==> src/rtl/pj_bus_pkg.sv <==
// picoJava-II bus encodings shared by the bus slaves.
// Holds transaction type, size and ack codes plus the slave FSM states.
package pj_bus_pkg;

  localparam logic [3:0] TYPE_RD   = 4'b0000;
  localparam logic [3:0] TYPE_WR   = 4'b0001;
  localparam logic [3:0] TYPE_LINE = 4'b0100;

  localparam logic [1:0] SIZE_BYTE = 2'b00;
  localparam logic [1:0] SIZE_HALF = 2'b01;
  localparam logic [1:0] SIZE_WORD = 2'b10;
  localparam logic [1:0] SIZE_BAD  = 2'b11;

  localparam logic [1:0] ACK_NONE = 2'b00;
  localparam logic [1:0] ACK_OK   = 2'b01;
  localparam logic [1:0] ACK_ERR  = 2'b10;

  localparam int LINE_LEN = 4;

  typedef enum logic [2:0] {
    ST_IDLE,
    ST_WAIT,
    ST_ACC,
    ST_RESP,
    ST_ERR
  } state_t;

endpackage

==> src/rtl/pj_req_decode.sv <==
// Combinational request check and big-endian byte-lane decode.
// In: addr[29:0], typ[3:0], size[1:0]. Out: err, be[3:0], is_write, is_line.
module pj_req_decode
  import pj_bus_pkg::*;
#(
  parameter int AW = 16
) (
  input  logic [29:0] addr,
  input  logic [3:0]  typ,
  input  logic [1:0]  size,
  output logic        err,
  output logic [3:0]  be,
  output logic        is_write,
  output logic        is_line
);

  logic bad_type;
  logic bad_size;
  logic misalign;
  logic out_of_range;
  logic line_not_word;

  // Anything above the implemented word space is a decode miss.
  assign out_of_range = |(addr >> (AW + 2));

  always_comb begin
    is_write = 1'b0;
    is_line  = 1'b0;
    bad_type = 1'b0;
    unique case (typ)
      TYPE_RD:   bad_type = 1'b0;
      TYPE_WR:   is_write = 1'b1;
      TYPE_LINE: is_line  = 1'b1;
      default:   bad_type = 1'b1;
    endcase
  end

  always_comb begin
    be       = 4'b0000;
    misalign = 1'b0;
    bad_size = 1'b0;
    unique case (size)
      SIZE_BYTE: be = 4'b1000 >> addr[1:0];
      SIZE_HALF: begin
        misalign = addr[0];
        be       = addr[1] ? 4'b0011 : 4'b1100;
      end
      SIZE_WORD: begin
        misalign = |addr[1:0];
        be       = 4'b1111;
      end
      default:   bad_size = 1'b1;
    endcase
  end

  assign line_not_word = is_line && (size != SIZE_WORD);

  assign err = bad_type | bad_size | misalign
             | line_not_word | out_of_range;

endmodule

==> src/rtl/pj_mem_slave.sv <==
// picoJava-II bus memory slave over a single-port synchronous SRAM.
// Bus: pj_addr/type/size/tv/ale/data_out in, pj_ack/pj_data_in out.
// SRAM: mem_cs/we/be/addr/wdata out, mem_rdata in (one-cycle latency).
module pj_mem_slave
  import pj_bus_pkg::*;
#(
  parameter int MEM_AW      = 16,
  parameter int WAIT_STATES = 1
) (
  input  logic              clk,
  input  logic              reset,
  input  logic [29:0]       pj_addr,
  input  logic [31:0]       pj_data_out,
  input  logic              pj_tv,
  input  logic              pj_ale,
  input  logic [3:0]        pj_type,
  input  logic [1:0]        pj_size,
  output logic [1:0]        pj_ack,
  output logic [31:0]       pj_data_in,
  output logic              mem_cs,
  output logic              mem_we,
  output logic [3:0]        mem_be,
  output logic [MEM_AW-1:0] mem_addr,
  output logic [31:0]       mem_wdata,
  input  logic [31:0]       mem_rdata
);

  // The counter is loaded with W-1 so WAIT lasts exactly W cycles.
  localparam logic [3:0] WAIT_LOAD =
    (WAIT_STATES > 0) ? 4'(WAIT_STATES - 1) : 4'd0;

  localparam logic [1:0] LAST_BEAT = 2'(LINE_LEN - 1);

  state_t            state;
  logic [3:0]        wait_cnt;
  logic [1:0]        beat;
  logic [MEM_AW-1:0] addr_q;
  logic [31:0]       wdata_q;
  logic [3:0]        be_q;
  logic              write_q;
  logic              line_q;

  logic              dec_err;
  logic [3:0]        dec_be;
  logic              dec_write;
  logic              dec_line;

  logic              issue;
  logic [1:0]        word_off;
  logic [1:0]        word_lo;
  logic [MEM_AW-1:0] word_addr;

  pj_req_decode #(
    .AW(MEM_AW)
  ) u_dec (
    .addr     (pj_addr),
    .typ      (pj_type),
    .size     (pj_size),
    .err      (dec_err),
    .be       (dec_be),
    .is_write (dec_write),
    .is_line  (dec_line)
  );

  always_ff @(posedge clk or posedge reset) begin
    if (reset) begin
      state    <= ST_IDLE;
      wait_cnt <= 4'd0;
      beat     <= 2'd0;
      addr_q   <= '0;
      wdata_q  <= 32'd0;
      be_q     <= 4'd0;
      write_q  <= 1'b0;
      line_q   <= 1'b0;
    end else begin
      unique case (state)
        ST_IDLE: begin
          beat <= 2'd0;
          if (pj_tv && pj_ale) begin
            addr_q  <= pj_addr[MEM_AW+1:2];
            wdata_q <= pj_data_out;
            be_q    <= dec_be;
            write_q <= dec_write;
            line_q  <= dec_line;
            if (dec_err) begin
              state <= ST_ERR;
            end else if (WAIT_STATES == 0) begin
              state <= ST_ACC;
            end else begin
              state    <= ST_WAIT;
              wait_cnt <= WAIT_LOAD;
            end
          end
        end
        ST_WAIT: begin
          if (!pj_tv) begin
            state    <= ST_IDLE;
            wait_cnt <= 4'd0;
          end else if (wait_cnt == 4'd0) begin
            state <= ST_ACC;
          end else begin
            wait_cnt <= wait_cnt - 4'd1;
          end
        end
        ST_ACC: begin
          state <= pj_tv ? ST_RESP : ST_IDLE;
        end
        ST_RESP: begin
          if (pj_tv && line_q && beat != LAST_BEAT) begin
            beat <= beat + 2'd1;
          end else begin
            state <= ST_IDLE;
            beat  <= 2'd0;
          end
        end
        ST_ERR: begin
          state <= ST_IDLE;
        end
        default: begin
          state <= ST_IDLE;
        end
      endcase
    end
  end

  // RESP acks beat k while already fetching beat k+1, so the
  // SRAM word offset runs one ahead of the ack counter there.
  assign issue = (state == ST_ACC)
              || (state == ST_RESP && line_q
                  && beat != LAST_BEAT);

  assign word_off  = (state == ST_RESP) ? beat + 2'd1 : beat;
  assign word_lo   = addr_q[1:0] + word_off;
  assign word_addr = {addr_q[MEM_AW-1:2], word_lo};

  assign mem_cs    = issue;
  assign mem_we    = (state == ST_ACC) && write_q;
  assign mem_be    = issue ? be_q : 4'd0;
  assign mem_addr  = issue ? word_addr : '0;
  assign mem_wdata = mem_we ? wdata_q : 32'd0;

  always_comb begin
    pj_ack = ACK_NONE;
    if (state == ST_RESP) pj_ack = ACK_OK;
    if (state == ST_ERR)  pj_ack = ACK_ERR;
  end

  assign pj_data_in = (state == ST_RESP && !write_q)
                    ? mem_rdata : 32'd0;

endmodule

==> config.mk <==
export PLATFORM = asap7
export DESIGN_NAME = pj_mem_slave
export DESIGN_NICKNAME = d
export VERILOG_FILES = /design/src/rtl/pj_bus_pkg.sv /design/src/rtl/pj_req_decode.sv /design/src/rtl/pj_mem_slave.sv
export SDC_FILE = /design/constraint.sdc
export NUM_CORES = 1
export LEC_CHECK = 0
export ABC_AREA = 1
export BUFFER_PORTS_ARGS = -buffer_cell BUFx2_ASAP7_75t_R
export CORE_MARGIN = 1.2
export CORE_UTILIZATION = 45
export CORNER = BC
export CTS_CLUSTER_SIZE = 24
export DETAILED_ROUTE_END_ITERATION = 10
export PLACE_DENSITY = 0.82
export SYNTH_ARGS = -nofsm -noshare
export SYNTH_HDL_FRONTEND = slang
export SYNTH_HIERARCHICAL = 1
export SYNTH_MINIMUM_KEEP_SIZE = 0
export SYNTH_SLANG_ARGS = --single-unit
==> constraint.sdc <==
# times in ps, capacitances in fF
create_clock -name clk -period 240 [get_ports clk]
set_input_delay 48 -clock clk [delete_from_list [all_inputs] [get_ports clk]]
set_output_delay 48 -clock clk [all_outputs]
set_load 0.5 [all_outputs]
==> results of run 1 <==
Yosys cell counts (2+ instances only):
cell type	number	share of area, %
AOI21x1	11	2.3
BUFx3	8	1.3
INVx2	4	0.43
OAI21x1	10	2.1
NOR2x1	72	11
BUFx6f	4	1.1
DFFASRHQNx1	63	44
INVx1	20	1.6
NOR2x2	2	0.53
BUFx2	9	1.2
NAND2x1	59	9.4
XOR2x2	2	0.59
NAND2x2	3	0.80
NOR3x1	3	0.88
AND2x2	6	0.96
NAND3x1	4	1.2
AND3x1	39	6.2
AO21x1	7	1.1
OA21x2	53	9.9
timing repair:
action,CTS,global route
pin swaps,4,3
endpoints found under the setup margin,86,85
setup buffers,12,2
gates cloned,3,3
resized for setup,20,54
cell families (layout without fill, tap and decap cells):
| kind of cell | count (synthesis) | after routing | synth area share [%] |
|---|---|---|---|
| AO/OA/AOI/OAI | 85 | 85 | 16.65 |
| XOR/XNOR | 4 | 4 | 1.197 |
| buffers and inverters | 48 | 262 | 6.356 |
| flip-flops | 63 | 63 | 43.56 |
| other | 1 | 63 | 0.07979 |
| AND/OR/NAND/NOR | 192 | 192 | 32.15 |
where the power goes:
part / switching [uW] / total (uW) / internal, uW
Sequential: 54.7 / 458 / 404
Clock: 150 / 301 / 151
Combinational: 103 / 226 / 123
per-stage QoR:
step	util, %	area [um^2]
6_report	66.58	78.82
5_1_grt	66.58	78.82
4_1_cts	65.04	77.00
3_5_place_dp	61.83	73.21
3_3_place_gp	61.83	73.21
2_1_floorplan	-	57.53
registers in the layout, indices dropped and copies added (netlist names):
register  count
wait_cnt      4
write_q       1
be_q          4
wdata_q      32
beat          2
line_q        1
state         3
addr_q       16
area by class of cell:
type	instances	area, um^2	area share (%)
multi-input combinational	281	28.31	35.92
sequential	63	23.88	30.30
timing repair buffer	217	18.04	22.88
tie	63	2.756	3.496
tap	80	2.333	2.960
clock buffer	12	1.400	1.776
inverter	26	1.356	1.720
timing repair inverter	3	0.4082	0.5179
clock inverter	4	0.3353	0.4255
worst paths after layout:
check	slack, ps	cells past startpoint	startpoint	endpoint
worst max-delay path	-14	5	state[1]$_DFFE_PP0P_	mem_wdata[5]
worst min-delay path	15	2	pj_data_out[10]	wdata_q[10]$_DFFE_PP0P_
worst max register to register	4	8	state[1]$_DFFE_PP0P_	addr_q[12]$_DFFE_PP0P_
worst min register to register	42	1	wait_cnt[2]$_DFFE_PP0P_	wait_cnt[2]$_DFFE_PP0P_
max in group asynchronous	159	3	reset	state[2]$_DFFE_PP0P_
min in group asynchronous	15	2	reset	wdata_q[26]$_DFFE_PP0P_
per-layer routing:
metal / share of wire [%] / routed length, um / vias to the layer above / track usage, %
M1: - / - / 1750 / -
M2: 34 / 465 / 2358 / 19.27
M3: 45 / 616 / 332 / 16.81
M4: 13 / 177 / 98 / 3.121
M5: 7.3 / 100 / 0 / 4.185
M6: 0 / 0 / 0 / 0
M7: 0 / 0 / - / 0
==> flow_summary.json, run 1 <==
{
  "cts_root_buf": "BUFx4",
  "syn2layout_area_growth_pct": 43.78,
  "final_common_cell": "BUFx2",
  "min_period_ps": 253.7,
  "rsz0062_at_grt": "true",
  "core-area_um2": 118.4,
  "die_w_um": 13.44,
  "hpwl_um": 1025,
  "critical-path-max-stage-delay_ps": 48,
  "post-place-ws_ps": 20.13,
  "p_leak_uw": 0.04636,
  "slowest_stage": "DFFASRHQNx1",
  "finalSetupViolCount": 63,
  "slew_headroom_pct": 67.44,
  "clock_skew_ps": 2.770,
  "yosys_most_used_dff": "DFFASRHQNx1",
  "worstSetupStartpointType": "flop",
  "avgSynthCellArea_um2": 0.1395,
  "fin_cells": 749,
  "ant_nets": 0,
  "fin_hold_ws_ps": 14.94,
  "yosysWarnings": 33,
  "gp_congestion": 0.5514,
  "route.detailed.drc": 0,
  "drtIter0Drc": 95,
  "path_class": "reg2out",
  "wl_per_cell_um": 1.817,
  "overflow": 0,
  "peakVddDrop_mv": 6.513,
  "violations": "negative setup slack",
  "port_buffers": 191,
  "ios": 192,
  "cts_hold_buf": 0,
  "end_kind": "output port",
  "finalCritPeriodShare_pct": 105.7,
  "status": "finished with violations",
  "n_antenna_cell": 0,
  "vias": 4538,
  "initial_core_util_pct": 46.31,
  "fin_ws_ps": -13.73,
  "die_h_um": 13.44,
  "yosysUniqueCellTypes": 33,
  "nFillCells": 600,
  "cap_viol_max_count": 0,
  "hold_class": "in2reg",
  "cpLargestDelayFamily": "buffers and inverters",
  "final_layout_size_suffix_gt1_share_pct": 49.03,
  "cp.arrival_ps": 206,
  "drv_slew": 0,
  "cp.required_ps": 192,
  "power_uw": 985.0,
  "clk_latency_ps": 45,
  "layout_common_cells": "BUFx2, DFFASRHQNx1, TIEHIx1",
  "viasPerCell": 6.059,
  "worstMarginPinSlew_ps": 104.2,
  "grt_usage_pct": 8.797,
  "placedCellCount": 713,
  "netlist_instances": 393,
  "cts.sinks": 63,
  "path_max_fanout": 11,
  "row_count": 40,
  "cts_max_path_buffers": 2,
  "finalSetupTns_ps": -411.3,
  "grt_max_degree": 58,
  "hold_viol": 0,
  "p_per_area_nw_per_um2": 12500,
  "grt_pass1_wl_um": 2098,
  "nNetsFinal": 768,
  "htree_levels": 3,
  "ys_seq_elements": 63,
  "synth_area_um2": 54.82,
  "cts-buffers-inserted": 9,
  "path_cells": "BUFx3 -> OR4x1 -> BUFx10 -> NOR2x1 -> BUFx2",
  "path_buf_inv": 3,
  "cts_tree": "built",
  "drt-total-wl_um": 1361,
  "fmax_mhz": 3941,
  "drt_first_pass_iters": 3,
  "grt_pass1_vias": 4369,
  "synth.yosys.seq_area_share_pct": 43.56,
  "ys_async_sr_fraction_pct": 100.0,
  "path_clk_slew_ps": 17,
  "die_area_um2": 180.6
}
(Power assumes the default switching activity.)
==> inputs of run 2 (changes only) <==
Settings changed: BUFFER_PORTS_ARGS -buffer_cell BUFx2_ASAP7_75t_R to default, DONT_BUFFER_PORTS from default to 1, PLACE_DENSITY 0.82 to 0.68.
==> flow_summary.json, run 2 (same netlist as run 1, synthesis figures left out) <==
{
  "clock_skew_ps": 2.248,
  "route.detailed.drc": 0,
  "cp.arrival_ps": 197,
  "syn2layout_area_growth_pct": 14.10,
  "power_uw": 961.5,
  "fin_ws_ps": -4.872,
  "drt-total-wl_um": 1194,
  "intPower_uw": 674.3,
  "overflow": 0,
  "post-place-ws_ps": 29.30,
  "slowest_stage": "DFFASRHQNx1",
  "ios": 192,
  "hold_viol": 0,
  "worstMarginPinSlew_ps": 100.2,
  "end_kind": "output port",
  "path_cells": "BUFx3 -> OR4x2 -> BUFx10 -> NOR2x1",
  "status": "finished with violations",
  "initial_core_util_pct": 46.31,
  "finalSetupTns_ps": -111.0,
  "die_area_um2": 180.6,
  "busiest_layer": "M2",
  "gp_congestion": 0.5484,
  "violations": "negative setup slack",
  "peakVddDrop_mv": 6.226,
  "die_w_um": 13.44,
  "layout_common_cells": "NOR2x1, DFFASRHQNx1, TIEHIx1",
  "reg2reg_slack_ps": 21,
  "ant_nets": 0,
  "cts_tree": "built",
  "use_m4_pct": 4.791,
  "path_class": "reg2out",
  "hold_class": "in2reg",
  "clk_latency_ps": 45,
  "m3_usage_pct": 13.97,
  "htree_levels": 3,
  "power_frac_seq_pct": 47.1,
  "die_h_um": 13.44,
  "fmax_mhz": 4084,
  "slew_headroom_pct": 68.70,
  "regMostFlops": "wdata_q",
  "pwr-share-comb_pct": 18.5,
  "rsz0062_at_grt": "true",
  "drv_slew": 0,
  "wl_per_cell_um": 2.159,
  "cts-buffers-inserted": 9,
  "path_clk_slew_ps": 16,
  "port_buffers": 0,
  "drtIter0Drc": 100,
  "grt_usage_pct": 7.898,
  "path_max_fanout": 9,
  "top_regs": "wdata_q: 32 flops, addr_q: 16 flops",
  "grt_pass1_wl_um": 1846,
  "cts_max_path_buffers": 2,
  "wl_m3_um": 508,
  "switchingPower_uw": 287.2,
  "nNetsFinal": 572,
  "cts.sinks": 63,
  "cap_viol_max_count": 0,
  "swShare_pct": 29.87,
  "cp.required_ps": 192,
  "finalCritPeriodShare_pct": 102.0,
  "final_common_cell": "NOR2x1",
  "grt_pass1_vias": 3571,
  "finalSetupViolCount": 37,
  "vias": 3647,
  "wl_m2_um": 405,
  "use_m2_pct": 16.50,
  "min_period_ps": 244.9,
  "p_leak_uw": 0.03200,
  "nFillCells": 629,
  "n_antenna_cell": 0,
  "viasPerCell": 6.595,
  "worstSetupStartpointType": "flop",
  "grt_max_degree": 36,
  "critical-path-max-stage-delay_ps": 54,
  "wl_m4_um": 170,
  "fin_hold_ws_ps": 2.220,
  "drt_first_pass_iters": 2,
  "pwr-share-clk_pct": 34.4,
  "cts_hold_buf": 0,
  "core-area_um2": 118.4,
  "p_per_area_nw_per_um2": 15370,
  "utilization_pct": 52.83,
  "row_count": 40,
  "final_layout_size_suffix_gt1_share_pct": 25.58,
  "largest_reg_flops": 32,
  "hpwl_um": 910.1,
  "cts_root_buf": "BUFx4"
}
## run 2: cell types whose count changed in the layout (fill, tap and decap cells not counted), sizes merged
cell	before	now
BUF	229	35
INV	33	31
## run 2: timing repair
| item | CTS | global route |
|---|---|---|
| gates cloned | 5 | 0 |
| pin swaps | 5 | 1 |
| endpoints found under the setup margin | 84 | 84 |
| setup buffers | 7 | 3 |
| gates resized for setup | 12 | 4 |
## run 2: path summary, 6_finish.rpt
kind	cells after the start	end	startpoint
setup / recovery	4	mem_wdata[9]	state[1]$_DFFE_PP0P_
hold / removal	2	state[0]$_DFFE_PP0P_	pj_tv
setup reg to reg	7	addr_q[6]$_DFFE_PP0P_	state[1]$_DFFE_PP0P_
hold reg to reg	1	wait_cnt[2]$_DFFE_PP0P_	wait_cnt[2]$_DFFE_PP0P_
max in group asynchronous	2	wdata_q[29]$_DFFE_PP0P_	reset
min in group asynchronous	1	wdata_q[26]$_DFFE_PP0P_	reset
## run 2: worst max-delay path, delay by kind of cell (launching register included)
family | cells | cell delay [ps]
AND/OR/NAND/NOR | 2 | 47
flip-flops | 1 | 54
buffers and inverters | 2 | 46
## run 2: power groups by stage
stage	Combinational, uW	Clock [uW]	Sequential (uW)
after detailed placement	176	0	461
after global placement	173	0	461
final	178	331	453
after floorplan	167	0	459
after CTS	177	337	453
after global routing	188	348	456
## run 2: per-stage QoR
step | instance area (um^2) | instances
6_report | 62.55 | 553
5_1_grt | 62.55 | 553
4_1_cts | 62.07 | 550
3_5_place_dp | 58.76 | 522
3_3_place_gp | 58.76 | 522
2_1_floorplan | 57.53 | 455
## run 2: area by class of cell
type | count | area, um^2 | area share, %
clock buffer | 13 | 1.677 | 2.681
multi-input combinational | 281 | 27.69 | 44.27
tap | 80 | 2.333 | 3.730
tie | 63 | 2.756 | 4.406
inverter | 26 | 1.298 | 2.075
sequential | 63 | 23.88 | 38.18
timing repair inverter | 2 | 0.1312 | 0.2098
timing repair buffer | 22 | 2.508 | 4.009
clock inverter | 3 | 0.2770 | 0.4429
## run 2: metal layers
layer | up-vias | share of wire [%]
M1 | 1358 | -
M2 | 1902 | 34
M3 | 275 | 43
M4 | 112 | 14
M5 | 0 | 9.1
M6 | 0 | 0
M7 | - | 0
==> inputs of run 3 (changes only) <==
Settings changed: RECOVER_POWER from default to 50.
==> flow_summary.json, run 3 (same netlist as run 1, synthesis figures left out) <==
{
  "cpLargestDelayFamily": "flip-flops",
  "core-area_um2": 118.4,
  "critical-path-max-stage-delay_ps": 54,
  "grt_pass1_vias": 3571,
  "path_max_fanout": 9,
  "placedCellCount": 522,
  "drt_first_pass_iters": 2,
  "cap_viol_max_count": 0,
  "drtIter0Drc": 100,
  "cts-buffers-inserted": 9,
  "cts.sinks": 63,
  "die_area_um2": 180.6,
  "end_kind": "output port",
  "drt-total-wl_um": 1194,
  "row_count": 40,
  "htree_levels": 3,
  "reg2reg_slack_ps": 21,
  "p_leak_uw": 0.03190,
  "gp_congestion": 0.5484,
  "slew_headroom_pct": 43.23,
  "crit_path_start": "state[1]$_DFFE_PP0P_",
  "fin_cells": 553,
  "min_period_ps": 244.9,
  "clock_skew_ps": 2.247,
  "worstMarginPinSlew_ps": 181.7,
  "finalCritPeriodShare_pct": 102.1,
  "syn2layout_area_growth_pct": 13.94,
  "hold_viol": 0,
  "hpwl_um": 910.1,
  "vias": 3645,
  "wl_per_cell_um": 2.159,
  "port_buffers": 0,
  "rsz0062_at_grt": "true",
  "rr_endpoint": "addr_q[6]$_DFFE_PP0P_",
  "status": "finished with violations",
  "cts_hold_buf": 0,
  "drv_slew": 0,
  "final_common_cell": "NOR2x1",
  "nNetsFinal": 572,
  "min_to": "state[0]$_DFFE_PP0P_",
  "die_h_um": 13.44,
  "cts_root_buf": "BUFx4",
  "cp.arrival_ps": 197,
  "cts_max_path_buffers": 2,
  "worstSetupStartpointType": "flop",
  "grt_max_degree": 36,
  "utilization_pct": 52.76,
  "viasPerCell": 6.591,
  "overflow": 0,
  "reg2reg_from": "state[1]$_DFFE_PP0P_",
  "violations": "negative setup slack",
  "nFillCells": 630,
  "p_per_area_nw_per_um2": 15390,
  "finalSetupViolCount": 37,
  "n_antenna_cell": 0,
  "largest_reg_flops": 32,
  "power_uw": 961.3,
  "fin_ws_ps": -4.924,
  "fmax_mhz": 4083,
  "holdCritStartpoint": "pj_tv",
  "route.detailed.drc": 0,
  "hold_depth": 2,
  "layout_common_cells": "NOR2x1, DFFASRHQNx1, TIEHIx1",
  "ios": 192,
  "slowest_stage": "DFFASRHQNx1",
  "path_clk_slew_ps": 16,
  "peakVddDrop_mv": 6.229,
  "top_regs": "wdata_q: 32 flops, addr_q: 16 flops",
  "initial_core_util_pct": 46.31,
  "cp.required_ps": 192,
  "die_w_um": 13.44,
  "fin_hold_ws_ps": 2.220,
  "clk_latency_ps": 45,
  "grt_usage_pct": 7.898,
  "path_buf_inv": 2,
  "ant_nets": 0,
  "path_cells": "BUFx3 -> OR4x2 -> BUFx10 -> NOR2x1",
  "cts_tree": "built",
  "grt_pass1_wl_um": 1846,
  "regMostFlops": "wdata_q",
  "final_layout_size_suffix_gt1_share_pct": 25.37,
  "reg2reg_depth": 7,
  "finalSetupTns_ps": -112.8,
  "hold_class": "in2reg",
  "path_class": "reg2out"
}
run 3: cell count changes in the layout (fill, tap and decap cells not counted):
cell	before	now
BUFx6f	4	3
INVx1	19	20
BUFx2	0	1
INVx2	6	5
run 3: report_power, final:
| group | leakage (uW) | internal (uW) | switching [uW] | total [uW] |
|---|---|---|---|---|
| registers | 0.00754 | 404 | 48.8 | 453 |
| clock network | 0.00158 | 181 | 150 | 331 |
| logic | 0.0228 | 88.7 | 88.5 | 177 |
run 3: per-stage QoR:
| step | area (um^2) | worst slack, ps |
|---|---|---|
| after floorplan | 57.53 | 36.78 |
| after global placement | 58.76 | 34.61 |
| after detailed placement | 58.76 | 29.30 |
| after CTS | 62.07 | -2.582 |
| after global routing | 62.46 | -10.38 |
| final | 62.46 | -4.924 |
run 3: worst max-delay path by stage:
stage,endpoint,slack [ps],cells after the start
after floorplan,mem_wdata[10],37,5
after global placement,mem_addr[1],35,6
after detailed placement,mem_addr[1],29,6
after CTS,mem_wdata[24],-3,4
after global routing,mem_wdata[9],-10,4
final,mem_wdata[9],-5,4
run 3: worst reg2reg max path, delay by kind of cell, from the launching register on:
family | cells | stage delay (ps)
AOI/OAI and AO/OA | 1 | 30
buffers and inverters | 3 | 71
DFF | 1 | 54
and+or+nand+nor | 3 | 51
run 3: timing repair:
action                     CTS  global route
setup buffers                7             3
pin swaps                    5             1
cloned                       5             0
setup endpoints to repair   84            84
gates resized for setup     12             4
run 3: area by class of cell:
type                            count  area, um^2  area share, %
Clock buffer                       13       1.677          2.684
Clock inverter                      3      0.2770         0.4435
Inverter                           26       1.283          2.054
Multi-Input combinational cell    281       27.69          44.33
Sequential cell                    63       23.88          38.24
Tap cell                           80       2.333          3.735
Tie cell                           63       2.756          4.412
Timing Repair Buffer               22       2.435          3.898
Timing Repair inverter              2      0.1312         0.2101
run 3: metal layers:
metal | vias up | global-route usage, % | routed length, um
M7 | - | 0 | 0
M6 | 0 | 0 | 0
M5 | 0 | 4.117 | 109
M4 | 112 | 4.791 | 170
M3 | 275 | 13.97 | 508
M2 | 1900 | 16.50 | 405
M1 | 1358 | - | -
